**config.mk**
```make
export PLATFORM = asap7
export DESIGN_NAME = shift_divider
export DESIGN_NICKNAME = d
export VERILOG_FILES = /design/src/rtl/kgp_alu_pkg.sv /design/src/rtl/div_step.sv /design/src/rtl/shift_divider.sv
export SDC_FILE = /design/constraint.sdc
export NUM_CORES = 1
export LEC_CHECK = 0
export ABC_AREA = 0
export BUFFER_PORTS_ARGS = -buffer_cell BUFx2_ASAP7_75t_R
export CAP_MARGIN = 5
export CORE_MARGIN = 1
export CORE_UTILIZATION = 50
export CORNER = WC
export DETAILED_ROUTE_END_ITERATION = 6
export GPL_TIMING_DRIVEN = 0
export PLACE_DENSITY = 0.73
export SLEW_MARGIN = 20
export SYNTH_ARGS = -nofsm -noshare
export SYNTH_HDL_FRONTEND = slang
export SYNTH_SLANG_ARGS = --single-unit
```
**constraint.sdc**
```tcl
# times in ps, capacitances in fF
create_clock -name clk -period 645 [get_ports clk]
set_input_delay 64.5 -clock clk [delete_from_list [all_inputs] [get_ports clk]]
set_output_delay 64.5 -clock clk [all_outputs]
set_load 1 [all_outputs]
```
**src/rtl/kgp_alu_pkg.sv**
```systemverilog
// Shared ALU definitions for the KGP-RISC execute stage.
// Holds the datapath width and the sequential divider state encoding.
package kgp_alu_pkg;

    localparam int WIDTH = 32;

    typedef enum logic [1:0] {
        IDLE,
        RUN,
        FIX,
        DONE
    } div_state_t;

    localparam logic [WIDTH-1:0] DIV_ZERO_QUO = '1;

endpackage

```
**src/rtl/div_step.sv**
```systemverilog
// One restoring-division iteration: shift {rem, quo} left, try to subtract.
// Purely combinational so it can be exercised on its own.
module div_step
    import kgp_alu_pkg::*;
(
    input  logic [WIDTH-1:0] rem,
    input  logic [WIDTH-1:0] quo,
    input  logic [WIDTH-1:0] divisor_mag,
    output logic [WIDTH-1:0] rem_next,
    output logic [WIDTH-1:0] quo_next
);

    logic [WIDTH:0]   shifted_high;
    logic [WIDTH+1:0] trial;
    logic             fits;

    // One extra bit beyond WIDTH+1 so the borrow is visible as a sign bit.
    assign shifted_high = {rem, quo[WIDTH-1]};
    assign trial        = {1'b0, shifted_high} - {2'b00, divisor_mag};
    assign fits         = ~trial[WIDTH+1];

    assign rem_next = fits ? trial[WIDTH-1:0] : shifted_high[WIDTH-1:0];
    assign quo_next = {quo[WIDTH-2:0], fits};

endmodule

```
**src/rtl/shift_divider.sv**
```systemverilog
// Sequential restoring divider with start/done handshake.
// Operates on magnitudes and restores the signs in a final fix-up cycle.
module shift_divider
    import kgp_alu_pkg::*;
(
    input  logic             clk,
    input  logic             rst_n,
    input  logic             start,
    input  logic             is_signed,
    input  logic [WIDTH-1:0] dividend,
    input  logic [WIDTH-1:0] divisor,
    output logic             busy,
    output logic             done,
    output logic [WIDTH-1:0] quotient,
    output logic [WIDTH-1:0] remainder,
    output logic             div_by_zero
);

    localparam int CW = $clog2(WIDTH) + 1;

    div_state_t       state;
    logic [CW-1:0]    cnt;
    logic [WIDTH-1:0] rem_reg;
    logic [WIDTH-1:0] quo_reg;
    logic [WIDTH-1:0] dvs_mag;
    logic             q_neg;
    logic             r_neg;
    logic             dz_pend;

    logic             a_neg;
    logic             b_neg;
    logic [WIDTH-1:0] a_mag;
    logic [WIDTH-1:0] b_mag;
    logic             b_zero;
    logic [WIDTH-1:0] rem_next;
    logic [WIDTH-1:0] quo_next;

    assign a_neg  = is_signed & dividend[WIDTH-1];
    assign b_neg  = is_signed & divisor[WIDTH-1];
    assign a_mag  = a_neg ? -dividend : dividend;
    assign b_mag  = b_neg ? -divisor : divisor;
    assign b_zero = (divisor == '0);

    div_step u_step (
        .rem         (rem_reg),
        .quo         (quo_reg),
        .divisor_mag (dvs_mag),
        .rem_next    (rem_next),
        .quo_next    (quo_next)
    );

    always_ff @(posedge clk or negedge rst_n) begin
        if (!rst_n) begin
            state       <= IDLE;
            cnt         <= '0;
            rem_reg     <= '0;
            quo_reg     <= '0;
            dvs_mag     <= '0;
            q_neg       <= 1'b0;
            r_neg       <= 1'b0;
            dz_pend     <= 1'b0;
            busy        <= 1'b0;
            done        <= 1'b0;
            quotient    <= '0;
            remainder   <= '0;
            div_by_zero <= 1'b0;
        end else begin
            done <= 1'b0;
            unique case (state)
                IDLE: begin
                    // The done cycle is spent in IDLE; a start there is dropped.
                    if (start && !done) begin
                        busy    <= 1'b1;
                        cnt     <= '0;
                        q_neg   <= a_neg ^ b_neg;
                        r_neg   <= a_neg;
                        dvs_mag <= b_mag;
                        rem_reg <= '0;
                        dz_pend <= b_zero;
                        quo_reg <= b_zero ? dividend : a_mag;
                        state   <= b_zero ? DONE : RUN;
                    end
                end
                RUN: begin
                    rem_reg <= rem_next;
                    quo_reg <= quo_next;
                    cnt     <= cnt + 1'b1;
                    if (cnt == CW'(WIDTH - 1)) begin
                        state <= FIX;
                    end
                end
                FIX: begin
                    quotient    <= q_neg ? -quo_reg : quo_reg;
                    remainder   <= r_neg ? -rem_reg : rem_reg;
                    div_by_zero <= 1'b0;
                    state       <= DONE;
                end
                DONE: begin
                    if (dz_pend) begin
                        quotient    <= DIV_ZERO_QUO;
                        remainder   <= quo_reg;
                        div_by_zero <= 1'b1;
                    end
                    done  <= 1'b1;
                    busy  <= 1'b0;
                    state <= IDLE;
                end
            endcase
        end
    end

endmodule
```
**Yosys cells after proc, flatten, opt, wreduce, memory -nomap -nowiden**

Cells that the tools add are included.

- Bits in registers: 174
- Input port bits: 68
- Output and inout port bits: 67
- Word-level logic and storage cells: 67

- Add/subtract/negate cells: 6
- Eq/ne operators: 7
- Multiplexer cells: 25
- Bitwise operators: 4
- Reductions and logical operators: 12

Operators with widths:

| operator | count |
|---|---|
| 32-bit two-way mux | 10 |
| 32-bit case mux with 2 select lines | 4 |
| 32-bit negation | 4 |
| 33-bit by 32-bit subtractor with 34-bit output | 1 |
| 32-bit zero test | 1 |
| 6-bit case mux with 2 select lines | 1 |
| 2-bit AND reduction | 5 |
| 2-bit case mux with 4 select lines | 1 |
| 6-bit by 1-bit adder with 6-bit output, second input constant | 1 |
| 6-bit by 5-bit == test with 1-bit output, second input constant | 1 |
| 2-bit two-way mux | 3 |
| 6-bit two-way mux | 1 |
| 2-bit != test, second input constant | 3 |
| 2-bit nonzero test | 3 |
| 2-bit == test, second input constant | 2 |
| 1-bit case mux with 2 select lines | 2 |
| 1-bit two-way mux | 3 |
| 1-bit bitwise AND | 2 |
| 2-bit by 1-bit == test with 1-bit output, second input constant | 1 |
| 2-bit zero test | 1 |
| 1-bit logical AND | 1 |
| 1-bit zero test | 1 |
| 1-bit NOT | 1 |
| 1-bit bitwise XOR | 1 |

**Longest topological paths before layout**

Gate-level depths: netlist of run 1.

- Word-level depth: 5
- Gate-level depth with buffers: 14
- Gate-level depth less buffers: 13

**Hierarchy**

A second synthesis of run 1 with hierarchy kept.

- Cells, all modules: 1,647
- Area total of the unflattened synthesis: 211.337 um^2

Modules (own cells, without submodules):

| module | instances | cells each | area an instance (um^2) | seq. area each (um^2) |
|---|---|---|---|---|
| shift_divider | 1 | 1,155 | 159.651 | 65.960 |
| div_step | 1 | 492 | 51.686 | 0.000 |

**Worst setup path after synthesis of run 1**

Ideal clock, no wire load.

- Path kind: register to register
- Start point: reg rem_reg[2]
- End point: reg remainder[29]
- Setup time: 34.2 ps
- Data arrival time: 664.4 ps
- Required time: 610.8 ps
- Setup slack: -53.6 ps
- Stages on the path, launching flop included: 12
- Path buffers: 1
- Clock period less this slack: 698.6 ps
- Cells stage by stage: DFFASRHQNx1 -> BUFx3 -> AND4x1 -> AND5x1 -> AND4x1 -> AND4x1 -> AND3x1 -> AND3x1 -> AO21x1 -> XNOR2x2 -> OA222x2 -> INVx1

- Cells in the longest elaborated chain, start to end: 3

RTL lines:

| what | line | source |
|---|---|---|
| start: declaration | shift_divider.sv:23 | `logic [WIDTH-1:0] rem_reg;` |
| start signal: assignment | shift_divider.sv:85 | `rem_reg <= rem_next;` |
| 32-bit negation | shift_divider.sv:94 | `remainder <= r_neg ? -rem_reg : rem_reg;` |
| 32-bit two-way mux | shift_divider.sv:94 |  |
| 32-bit case mux with 2 select lines | shift_divider.sv:69 | `unique case (state)` |
| end signal: assignment | shift_divider.sv:94 |  |
| end signal: assignment | shift_divider.sv:101 | `remainder <= quo_reg;` |
| end: declaration | shift_divider.sv:15 | `output logic [WIDTH-1:0] remainder,` |

No other way between the ends.
A chain may end at the register's enable or synchronous reset.

**Final worst setup path of run 1**

- Start point: reg dvs_mag[0]
- End point: reg rem_reg[16]

- Cells in the longest elaborated chain, start to end: 3

RTL lines:

| what | line | source |
|---|---|---|
| start: declaration | shift_divider.sv:25 | `logic [WIDTH-1:0] dvs_mag;` |
| start signal: assignment | shift_divider.sv:77 | `dvs_mag <= b_mag;` |
| 33-bit by 32-bit subtractor with 34-bit output | div_step.sv:19 | `assign trial = {1'b0, shifted_high} - {2'b00, divisor_mag};` |
| 32-bit two-way mux | div_step.sv:22 | `assign rem_next = fits ? trial[WIDTH-1:0] : shifted_high[WIDTH-1:0];` |
| 32-bit case mux with 2 select lines | shift_divider.sv:69 |  |

No other way between the ends.

==> summary.txt, run 1 <==
Route
  – Routed length per instance: ~2.4 µm
  – DR vias: between 10,000 and 15,000
  – DR iter-0 viols: between 400 and 500
  – DRC viols: 0
  – Total Wirelength: about 4800 µm
  – DR vias/cell: roughly 7.5
  – Final ANT Viol Nets: 0
  – Detailed Routing Iterations Pass 1: 4

Timing
  – Slew headroom: between 50% and 60%
  – Final hold violations: 0
  – Skew final: between 10 and 15 ps
  – RSZ-0062 raised after global routing: true
  – FMAX: 1440 MHz
  – Max-slew violations: 0
  – Period utilisation layout: 107%
  – Slack of the critical path: -47.2 ps
  – Tmin final: approximately 690 ps
  – Worst-Margin Slew: approximately 130 ps
  – Setup-failing EPs final: 32
  – Setup TNS: -817 ps

Min path
  – Worst Hold Class: in -> reg

Global routing
  – Vias in the first global route: around 13,000
  – Total grt overflow: 0
  – Pin count of the biggest net entering global routing: 60
  – Total GRT Usage: 12.3%
  – First-pass GRT wire length: around 7100 µm

Clock tree
  – Clock sink count: between 150 and 200
  – Clock latency on the worst-skew pair: about 130 ps
  – Bufs on Longest Clock Path: 2
  – Clock Tree Root: BUFx4
  – CTS tree: built
  – CTS H-Tree Depth: 4
  – Cts bufs inserted: 17
  – Clock slew at reported path FFs: between 20 and 30 ps

Synthesis
  – Average size of a mapped cell: around 0.14 µm²
  – Number of synthesized register bits: between 150 and 200
  – Netlist cell types: 37
  – Cell area after synthesis: 193 µm²
  – Async set or reset register ratio after synthesis: 100%
  – Top cell type's share of synthesized area: about a third
  – Count leader, synth: DFFASRHQNx1
  – Largest family of logic cells by synthesized area: compound AO/OA/AOI/OAI gates
  – Yosys warning count: 1
  – Simple-gate share of the synthesized area: 15.6%
  – Mapped Cells: approximately 1,400
  – Post-synthesis compound-gate area fraction: 24.5%
  – XOR/XNOR Fraction of Synth Area: 15.6%
  – Adder-cell share of the synthesized area: under 10%
  – Top post-synthesis cells by area: DFFASRHQNx1 34%, XNOR2x2 11%, AO21x1 5.3%
  – Top_reg_cell synth: DFFASRHQNx1
  – Post-synth top area cell: DFFASRHQNx1
  – Commonest cells post-synth: 174 x DFFASRHQNx1, 164 x INVx1, 133 x XNOR2x2
  – Post-synthesis sequential area ratio: 34.2%

Place
  – Dpl ws: -118 ps
  – Dpl hpwl: around 3700 µm
  – DP Area: approximately 220 µm²
  – IO Port Bufs: 133
  – Final GP Congestion: approximately 0.6

Worst setup path
  – WP buf/inv: 2
  – R2R depth: 13
  – Top delay family on crit path: simple AND/OR/NAND/NOR gates
  – Crit-path max FO: 3
  – Critical Path Stages: 13
  – FF-to-FF Start: dvs_mag[0]
  – WS Path Type: reg -> reg
  – Worst EP arrival: slightly above 800 ps
  – CP max stage cell: DFFASRHQNx1
  – CP startpoint: dvs_mag[0]
  – Worst Setup EP: rem_reg[16]
  – Critical path, cell by cell: INVx2, NAND2x1, FAx1, INVx1, MAJx2, AO221x1, OA211x2, OR4x1, AND2x2, XOR2x2, AND3x1, XNOR2x2, AO32x1
  – CP Capture Type: flip-flop
  – Startpoint types: flip-flop
  – Max stage delay on crit path: approximately 100 ps
  – Worst R2R Setup Slack: -47 ps
  – CP Data Required Time: about 760 ps
  – Reg2Reg Capture Point: rem_reg[16]

Finish
  – Proportion of layout cells with a drive suffix above 1: between 40% and 50%
  – # fillers: 2,001
  – Area Growth Syn to Fin: 18.9%
  – Final nets: 1,898
  – Final Instance Area: between 200 and 250 µm²
  – # diodes: 0

Power
  – Logic gate share of total power: between 60% and 70%
  – Max VDD drop: around 2.5 mV
  – Psw: approximately 0.00070 W
  – Clock share of power: 11.2%
  – Sw Share: 40.0%
  – Power Dens Cells: between 7000 and 8000 mW/mm²
  – Static leakage: 2590 nW
  – Internal power: just over 0.001 W
  – Sequential Power Share: 27.4%

Floorplanning
  – Die X-Extent: 21.6 µm
  – Core Box Area: between 300 and 400 µm²
  – Row count: 72
  – Die ar.: 468 µm²
  – Starting Density: around 50%
  – IO Count: around 140
  – Die H: 21.6 µm

Outcome
  – Outcome: finished with violations
  – Violated checks: negative setup slack

Flow run
  – # Max-Cap Violations: 0
## worst min path at each step
| stage | from | endpoint | slack, ps | depth (start not counted) |
|---|---|---|---|---|
| finish | divisor[18] | dvs_mag[18] | 7 | 3 |
| global route | divisor[18] | dvs_mag[18] | 0.05 | 3 |
| CTS | divisor[21] | dvs_mag[21] | 0.2 | 3 |
| detailed placement | remainder[7] | remainder[7] | 83 | 1 |
| global placement | remainder[7] | remainder[7] | 83 | 1 |
| floorplan | rst_n | busy | 36 | 0 |
## per-layer routing
layer  vias to the layer above  global-route usage (%)  wire, µm
M4                         122                    2.66       548
M6                           0                       0         0
M7                           -                       0         0
M3                        1051                    27.3      2500
M1                        5511                       -         -
M5                           0                    2.81       135
M2                        8276                    26.6      1580
## power by group through the flow
stage / clock, W / combinational, W / sequential, W
2_1_floorplan: 0 / 0.000817 / 0.000465
3_3_place_gp: 0 / 0.000966 / 0.000489
3_5_place_dp: 0 / 0.000978 / 0.000489
4_1_cts: 0.000196 / 0.00106 / 0.000475
5_1_grt: 0.000204 / 0.00111 / 0.000483
6_report: 0.000195 / 0.00107 / 0.000477
## cell families after synthesis
kind of cell | count (synthesis)
AO/OA/AOI/OAI | 412
AND/OR/NAND/NOR | 333
buffers and inverters | 279
XOR/XNOR | 186
flip-flops | 174
adder cells (fa/ha/maj) | 29
other | 1
## per-stage QoR
stage | instances | total power (W) | util (%) | hold WS [ps]
final | 1984 | 0.00174 | 60.2 | 7.04
after global placement | 1864 | 0.00145 | 56.4 | 82.9
after floorplan | 1587 | 0.00128 | - | 36.3
after CTS | 1984 | 0.00173 | 60.1 | 0.195
after global routing | 1984 | 0.00180 | 60.2 | 0.0540
after detailed placement | 1867 | 0.00147 | 56.7 | 83.0
## area by class of cell
cell class / count / area [µm²] / share of cell area [%]
timing repair buffer: 249 / 19.9 / 8.68
inverter: 165 / 7.38 / 3.22
buffer: 88 / 6.88 / 3.00
tap: 144 / 4.20 / 1.83
clock inverter: 9 / 0.773 / 0.337
sequential: 174 / 66.0 / 28.8
multi-input combinational: 960 / 113 / 49.1
tie: 174 / 7.61 / 3.32
clock buffer: 21 / 3.86 / 1.69
## tightest hold or removal path: stages
cell and delay [ps]:
BUFx2 25, XOR2x2 41, AO21x1 28
## cells in the final DEF, fill, tap and decap left out, types with 13 or more instances in the layout
master	n
XNOR2x1	18
BUFx10	16
OA222x2	35
INVx1	154
TIEHIx1	174
NOR2x1	18
AND2x2	81
XNOR2x2	133
OAI21x1	37
AO21x1	115
BUFx3	25
DFFASRHQNx1	174
AOI21x1	17
XOR2x2	35
OR4x1	13
OA211x2	21
MAJx2	28
OA21x2	84
BUFx2	301
OR3x1	39
NAND2x1	53
AO32x1	42
OR2x2	32
AND3x1	59
AOI22x1	29
## timing repair
item                                   CTS  global route
cloned                                   2             0
hold buffers                            31             5
endpoints found under the hold margin   84             5
pin swaps                               65            57
gates resized for setup                 40            17
setup endpoints to repair               48            58
setup buffers                           74             8
Power figures use the tool's default switching activity.
==> run 2: changes to the inputs <==
--- a/config.mk
+++ b/config.mk
@@ -14,6 +14,7 @@
 export DETAILED_ROUTE_END_ITERATION = 6
 export GPL_TIMING_DRIVEN = 0
 export PLACE_DENSITY = 0.73
+export RECOVER_POWER = 25
 export SLEW_MARGIN = 20
 export SYNTH_ARGS = -nofsm -noshare
 export SYNTH_HDL_FRONTEND = slang
==> run 2 against run 1 <==
Compared with the run above: the run ends with max-slew violations, negative setup slack unresolved; sequential power is essentially flat; worst hold slack gained 0.29 ps; sequential cell count is the same; first-iteration DRC count grew 0.96%; register-to-register slack is essentially flat; setup slack gained 1.4 ps; die area is the same; non-clock buffer count is the same; critical path type unchanged.
==> summary.txt, run 2 (same netlist as run 1, synthesis figures left out) <==
Worst setup path
  – Startpoint types: flip-flop
  – Max stage delay on crit path: between 100 and 150 ps
  – WS Path Type: reg -> reg
  – Top delay family on crit path: simple AND/OR/NAND/NOR gates
  – CP Capture Type: flip-flop
  – Crit-path max FO: 3
  – CP Data Required Time: ~760 ps
  – CP max stage cell: DFFASRHQNx1
  – Worst EP arrival: around 810 ps
  – WP buf/inv: 2
  – Critical path, cell by cell: INVx2, NAND2x1, FAx1, INVx1, MAJx2, AO221x1, OA211x2, OR4x1, AND2x2, XOR2x2, AND3x1, XNOR2x2, AO32x1

Clock tree
  – Clock latency on the worst-skew pair: 131 ps
  – Cts bufs inserted: 17
  – Clock sink count: 174
  – Clock slew at reported path FFs: 24 ps
  – Clock Tree Root: BUFx4
  – CTS tree: built
  – CTS H-Tree Depth: 4
  – Bufs on Longest Clock Path: 2

Route
  – Total Wirelength: 4760 µm
  – DR vias/cell: around 7.5
  – DR iter-0 viols: roughly 420
  – Detailed Routing Iterations Pass 1: 4
  – M2 wire length: about 1600 µm
  – DR vias: about 15,000
  – Final ANT Viol Nets: 0
  – Routed length per instance: approximately 2.4 µm
  – DRC viols: 0
  – M3 wire len: 2500 µm
  – Routed length on M4: between 500 and 600 µm

Floorplanning
  – Row count: 72
  – Core Box Area: around 380 µm²
  – IO Count: ~140
  – Die X-Extent: ~22 µm
  – Starting Density: 50.6%
  – Die ar.: between 400 and 500 µm²
  – Die H: about 22 µm

Place
  – Dpl ws: -118 ps
  – IO Port Bufs: between 100 and 150
  – Final GP Congestion: around 0.62
  – Dpl hpwl: 3680 µm

Timing
  – Tmin final: roughly 690 ps
  – Skew final: ~11 ps
  – Slack of the critical path: -45.7 ps
  – Period utilisation layout: 107%
  – Final hold violations: 0
  – RSZ-0062 raised after global routing: true
  – FMAX: 1450 MHz
  – Worst-Margin Slew: 412 ps
  – Max-slew violations: ~180
  – Setup-failing EPs final: 32
  – Slew headroom: -28.6%

Power
  – Static leakage: 2560 nW
  – Power Dens Cells: 7610 mW/mm²
  – Max VDD drop: 2.54 mV
  – Tot Pwr: about 0.0017 W

Finish
  – Proportion of layout cells with a drive suffix above 1: 46.3%
  – Final nets: between 1,500 and 2,000
  – Most frequent cells in the layout: 304 x BUFx2, 174 x DFFASRHQNx1, 174 x TIEHIx1
  – # diodes: 0
  – Most common cell after layout, fill and taps aside: BUFx2
  – Area Growth Syn to Fin: 18.3%

Global routing
  – Pin count of the biggest net entering global routing: 60
  – Vias in the first global route: 13,182
  – First-pass GRT wire length: a little over 7000 µm
  – Total grt overflow: 0
  – Total GRT Usage: between 10 and 15%

Flow run
  – # Max-Cap Violations: 0

Outcome
  – Violated checks: max-slew violations, negative setup slack
  – Outcome: finished with violations

Min path
  – Worst Hold Class: in -> reg
run 2: cell types whose count changed in the layout (fill, tap and decap cells not counted):
cell    change
BUFx24      -3
BUFx4       +1
BUFx2       +3
BUFx8       -1
run 2: timing repair:
item                                    CTS  global route
resized for setup                        40            17
endpoints found under the setup margin   48            58
hold buffers                             31             5
setup buffers                            74             8
hold endpoints to repair                 84             5
gates cloned                              2             0
pin swaps                                65            57
run 2: routing by layer:
| metal | track usage (%) | part of all wire, % | vias up |
|---|---|---|---|
| M1 | - | - | 5512 |
| M2 | 26.6 | 33 | 8241 |
| M3 | 27.3 | 52 | 1057 |
| M4 | 2.66 | 12 | 122 |
| M5 | 2.81 | 2.8 | 2 |
| M6 | 0 | 0 | 0 |
| M7 | 0 | 0 | - |
run 2: layout make-up:
class | instances | area (µm²)
Fill cell | 2007 | 153
Multi-Input combinational cell | 960 | 113
Sequential cell | 174 | 66.0
Timing Repair Buffer | 249 | 18.7
Tie cell | 174 | 7.61
Inverter | 165 | 7.38
Buffer | 88 | 6.88
Tap cell | 144 | 4.20
Clock buffer | 21 | 3.86
Clock inverter | 9 | 0.773
run 2: final timing paths:
path / cells after the start / slack, ps / start / end
setup / recovery: 13 / -46 / dvs_mag[0] / rem_reg[16]
hold / removal: 4 / 7 / dividend[20] / quo_reg[20]
setup reg to reg: 13 / -46 / dvs_mag[0] / rem_reg[16]
hold reg to reg: 1 / 82 / remainder[7] / remainder[7]
max in group asynchronous: 5 / 198 / rst_n / dvs_mag[29]
min in group asynchronous: 4 / 98 / rst_n / quotient[6]
run 2: power breakdown:
| group | internal (W) | total, W | switching (W) |
|---|---|---|---|
| Sequential | 0.000375 | 0.000477 | 0.000101 |
| Clock | 0.000101 | 0.000194 | 0.0000929 |
| Combinational | 0.000562 | 0.00106 | 0.000501 |
run 2: worst register-to-register path, stage by stage, from the launching register on:
cell         delay, ps
DFFASRHQNx1        103
INVx2               29
NAND2x1             23
FAx1                44
INVx1               26
MAJx2               49
AO221x1             52
OA211x2             58
OR4x1               68
AND2x2              41
XOR2x2              49
AND3x1              39
XNOR2x2             53
AO32x1              47
run 2: per-stage QoR:
| step | utilization [%] | hold WS (ps) | TNS [ps] | instances | cell area (µm²) |
|---|---|---|---|---|---|
| after floorplan | - | 36.3 | -424 | 1587 | 201 |
| after global placement | 56.4 | 82.9 | -6031 | 1864 | 215 |
| after detailed placement | 56.7 | 83.0 | -6221 | 1867 | 216 |
| after CTS | 60.1 | 0.195 | -995 | 1984 | 229 |
| after global routing | 59.8 | 0.0540 | -1132 | 1984 | 228 |
| final | 59.8 | 7.33 | -772 | 1984 | 228 |
==> run 3: changes to the inputs <==
--- a/config.mk
+++ b/config.mk
@@ -13,7 +13,7 @@
 export CORNER = WC
 export DETAILED_ROUTE_END_ITERATION = 6
 export GPL_TIMING_DRIVEN = 0
-export PLACE_DENSITY = 0.73
+export PLACE_DENSITY = 0.71
 export RECOVER_POWER = 25
 export SLEW_MARGIN = 20
 export SYNTH_ARGS = -nofsm -noshare
==> constraint.sdc (replaced) <==
# times in ps, capacitances in fF
create_clock -name clk -period 810 [get_ports clk]
set_input_delay 81 -clock clk [delete_from_list [all_inputs] [get_ports clk]]
set_output_delay 81 -clock clk [all_outputs]
set_load 1 [all_outputs]
==> run 3 against run 2 <==
Compared with the run above: the run ends with max-slew violations unresolved; fmax decreased by 13%; global-route usage decreased by 0.57 points; count of clock-buffer cells in the layout unchanged; utilization decreased by 2.1 points; first-iteration DRC count decreased by 27%; non-clock buffer count decreased by 82; critical path depth decreased by 1; clock power decreased by 18%; cell area decreased by 3.5%; sequential power decreased by 19%; largest cell class unchanged.
==> summary.txt, run 3 (same netlist as run 1, synthesis figures left out) <==
Timing
  – Setup-failing EPs final: 0
  – Max-slew violations: between 100 and 150
  – FMAX: roughly 1300 MHz
  – Worst-Margin Slew: between 300 and 400 ps
  – Period utilisation layout: between 90 and 100%
  – Final hold violations: 0
  – Slew headroom: -21.3%
  – Setup TNS: 0 ps
  – Skew final: around 11 ps
  – RSZ-0062 raised after global routing: false
  – Tmin final: around 800 ps
  – Hold slack: 6.95 ps
  – Slack of the critical path: about 19 ps

Route
  – Total Wirelength: around 4500 µm
  – DR iter-0 viols: between 300 and 400
  – M3 wire len: about 2300 µm
  – DR vias/cell: between 7 and 8
  – M2 wire length: 1560 µm
  – DR vias: around 14,000
  – Final ANT Viol Nets: 0
  – Routed length per instance: 2.38 µm
  – Routed length on M4: 496 µm
  – Detailed Routing Iterations Pass 1: 5
  – DRC viols: 0

Outcome
  – Outcome: finished with violations
  – Violated checks: max-slew violations

Clock tree
  – PostCTS Resize Cnt: 0
  – CTS H-Tree Depth: 4
  – Cts bufs inserted: 17
  – Clock latency on the worst-skew pair: roughly 130 ps
  – Bufs on Longest Clock Path: 2
  – Clock sink count: approximately 170
  – Clock Tree Root: BUFx4
  – Clock slew at reported path FFs: about 26 ps
  – CTS tree: built

Worst setup path
  – CP Capture Type: flip-flop
  – Crit-path max FO: 10
  – Startpoint types: flip-flop
  – CP Data Required Time: 906 ps
  – WS Path Type: reg -> reg
  – Worst EP arrival: between 800 and 900 ps

Flow run
  – # Max-Cap Violations: 0

Min path
  – Worst Hold Class: in -> reg

Power
  – Logic gate share of total power: between 50 and 60%
  – Psw: approximately 0.00053 W
  – Sw Share: roughly 40%
  – Max VDD drop: 1.96 mV
  – Internal power: between 0.0007 and 0.0008 W
  – Clock share of power: roughly an eighth
  – Tot Pwr: between 0.001 and 0.0015 W
  – Sequential Power Share: between 20 and 30%
  – Static leakage: between 2000 and 2500 nW
  – Power Dens Cells: around 6000 mW/mm²

Global routing
  – Pin count of the biggest net entering global routing: between 50 and 60
  – Total grt overflow: 0
  – Total GRT Usage: a little under an eighth
  – First-pass GRT wire length: around 6800 µm
  – Vias in the first global route: 12,778

Finish
  – Final nets: around 1,800
  – Final Instance Area: roughly 220 µm²
  – Area Growth Syn to Fin: 14.1%
  – Most common cell after layout, fill and taps aside: BUFx2
  – Most frequent cells in the layout: 251 x BUFx2, 174 x DFFASRHQNx1, 174 x TIEHIx1
  – Proportion of layout cells with a drive suffix above 1: 42.2%
  – # diodes: 0

Floorplanning
  – Die ar.: between 400 and 500 µm²
  – Row count: just over 70
  – Core Box Area: 381 µm²
  – Die H: about 22 µm
  – IO Count: ~140
  – Die X-Extent: ~22 µm
  – Starting Density: around 51%

Place
  – Final GP Congestion: between 0.6 and 0.7
  – Dpl ws: about 16 ps
  – IO Port Bufs: roughly 130
  – DP Area: ~220 µm²
  – Dpl hpwl: 3680 µm
-- run 3: critical path: stages (launching register included) --
cell         delay [ps]
DFFASRHQNx1         137
INVx1                45
OA222x2              54
OR3x1                60
AO21x1               57
AO21x1               51
AO221x1              62
AO21x1               64
NAND2x1              50
BUFx2                70
OR3x1                37
AO32x1               35
BUFx2                28
-- run 3: cell type report --
class	count	area [µm²]
clock buffers	21	3.99
repair buffers	141	10.7
fillers	2125	161
tie cells	174	7.61
well taps	144	4.20
multi-input cells	960	111
plain buffers	114	8.35
clock inverters	9	0.744
inverters	165	7.23
flip-flops and latches	174	66.0
-- run 3: power groups by stage --
stage / combinational (W) / sequential, W / clock (W)
6_report: 0.000777 / 0.000386 / 0.000159
3_5_place_dp: 0.000775 / 0.000388 / 0
4_1_cts: 0.000777 / 0.000385 / 0.000159
2_1_floorplan: 0.000647 / 0.000369 / 0
3_3_place_gp: 0.000766 / 0.000389 / 0
5_1_grt: 0.000812 / 0.000392 / 0.000166
-- run 3: path summary, 6_finish.rpt --
| kind | start | to | slack (ps) | depth (start not counted) |
|---|---|---|---|---|
| hold / removal | dividend[27] | quo_reg[27] | 7 | 4 |
| setup / recovery | quo_reg[31] | rem_reg[18] | 19 | 12 |
| min in group asynchronous | rst_n | remainder[7] | 30 | 4 |
| hold reg to reg | remainder[5] | remainder[5] | 82 | 1 |
| max in group asynchronous | rst_n | rem_reg[19] | 487 | 5 |
| setup reg to reg | quo_reg[31] | rem_reg[18] | 19 | 12 |
-- run 3: metal layers --
metal	up-vias	global-route usage [%]	part of all wire, %
M4	118	2.75	11
M3	972	25.5	52
M5	2	2.74	2.8
M6	0	0	0
M7	-	0	0
M2	7890	25.9	35
M1	5346	-	-
-- run 3: what timing repair did --
action                     CTS  global route
setup buffers                0             0
hold endpoints to repair    76             4
hold buffers                 3             2
setup endpoints to repair    0             0
-- run 3: through the flow --
stage	utilization [%]	std cells
finish	57.7	1902
CTS	57.9	1900
global placement	56.2	1864
detailed placement	56.6	1867
global route	57.7	1902
floorplan	-	1587
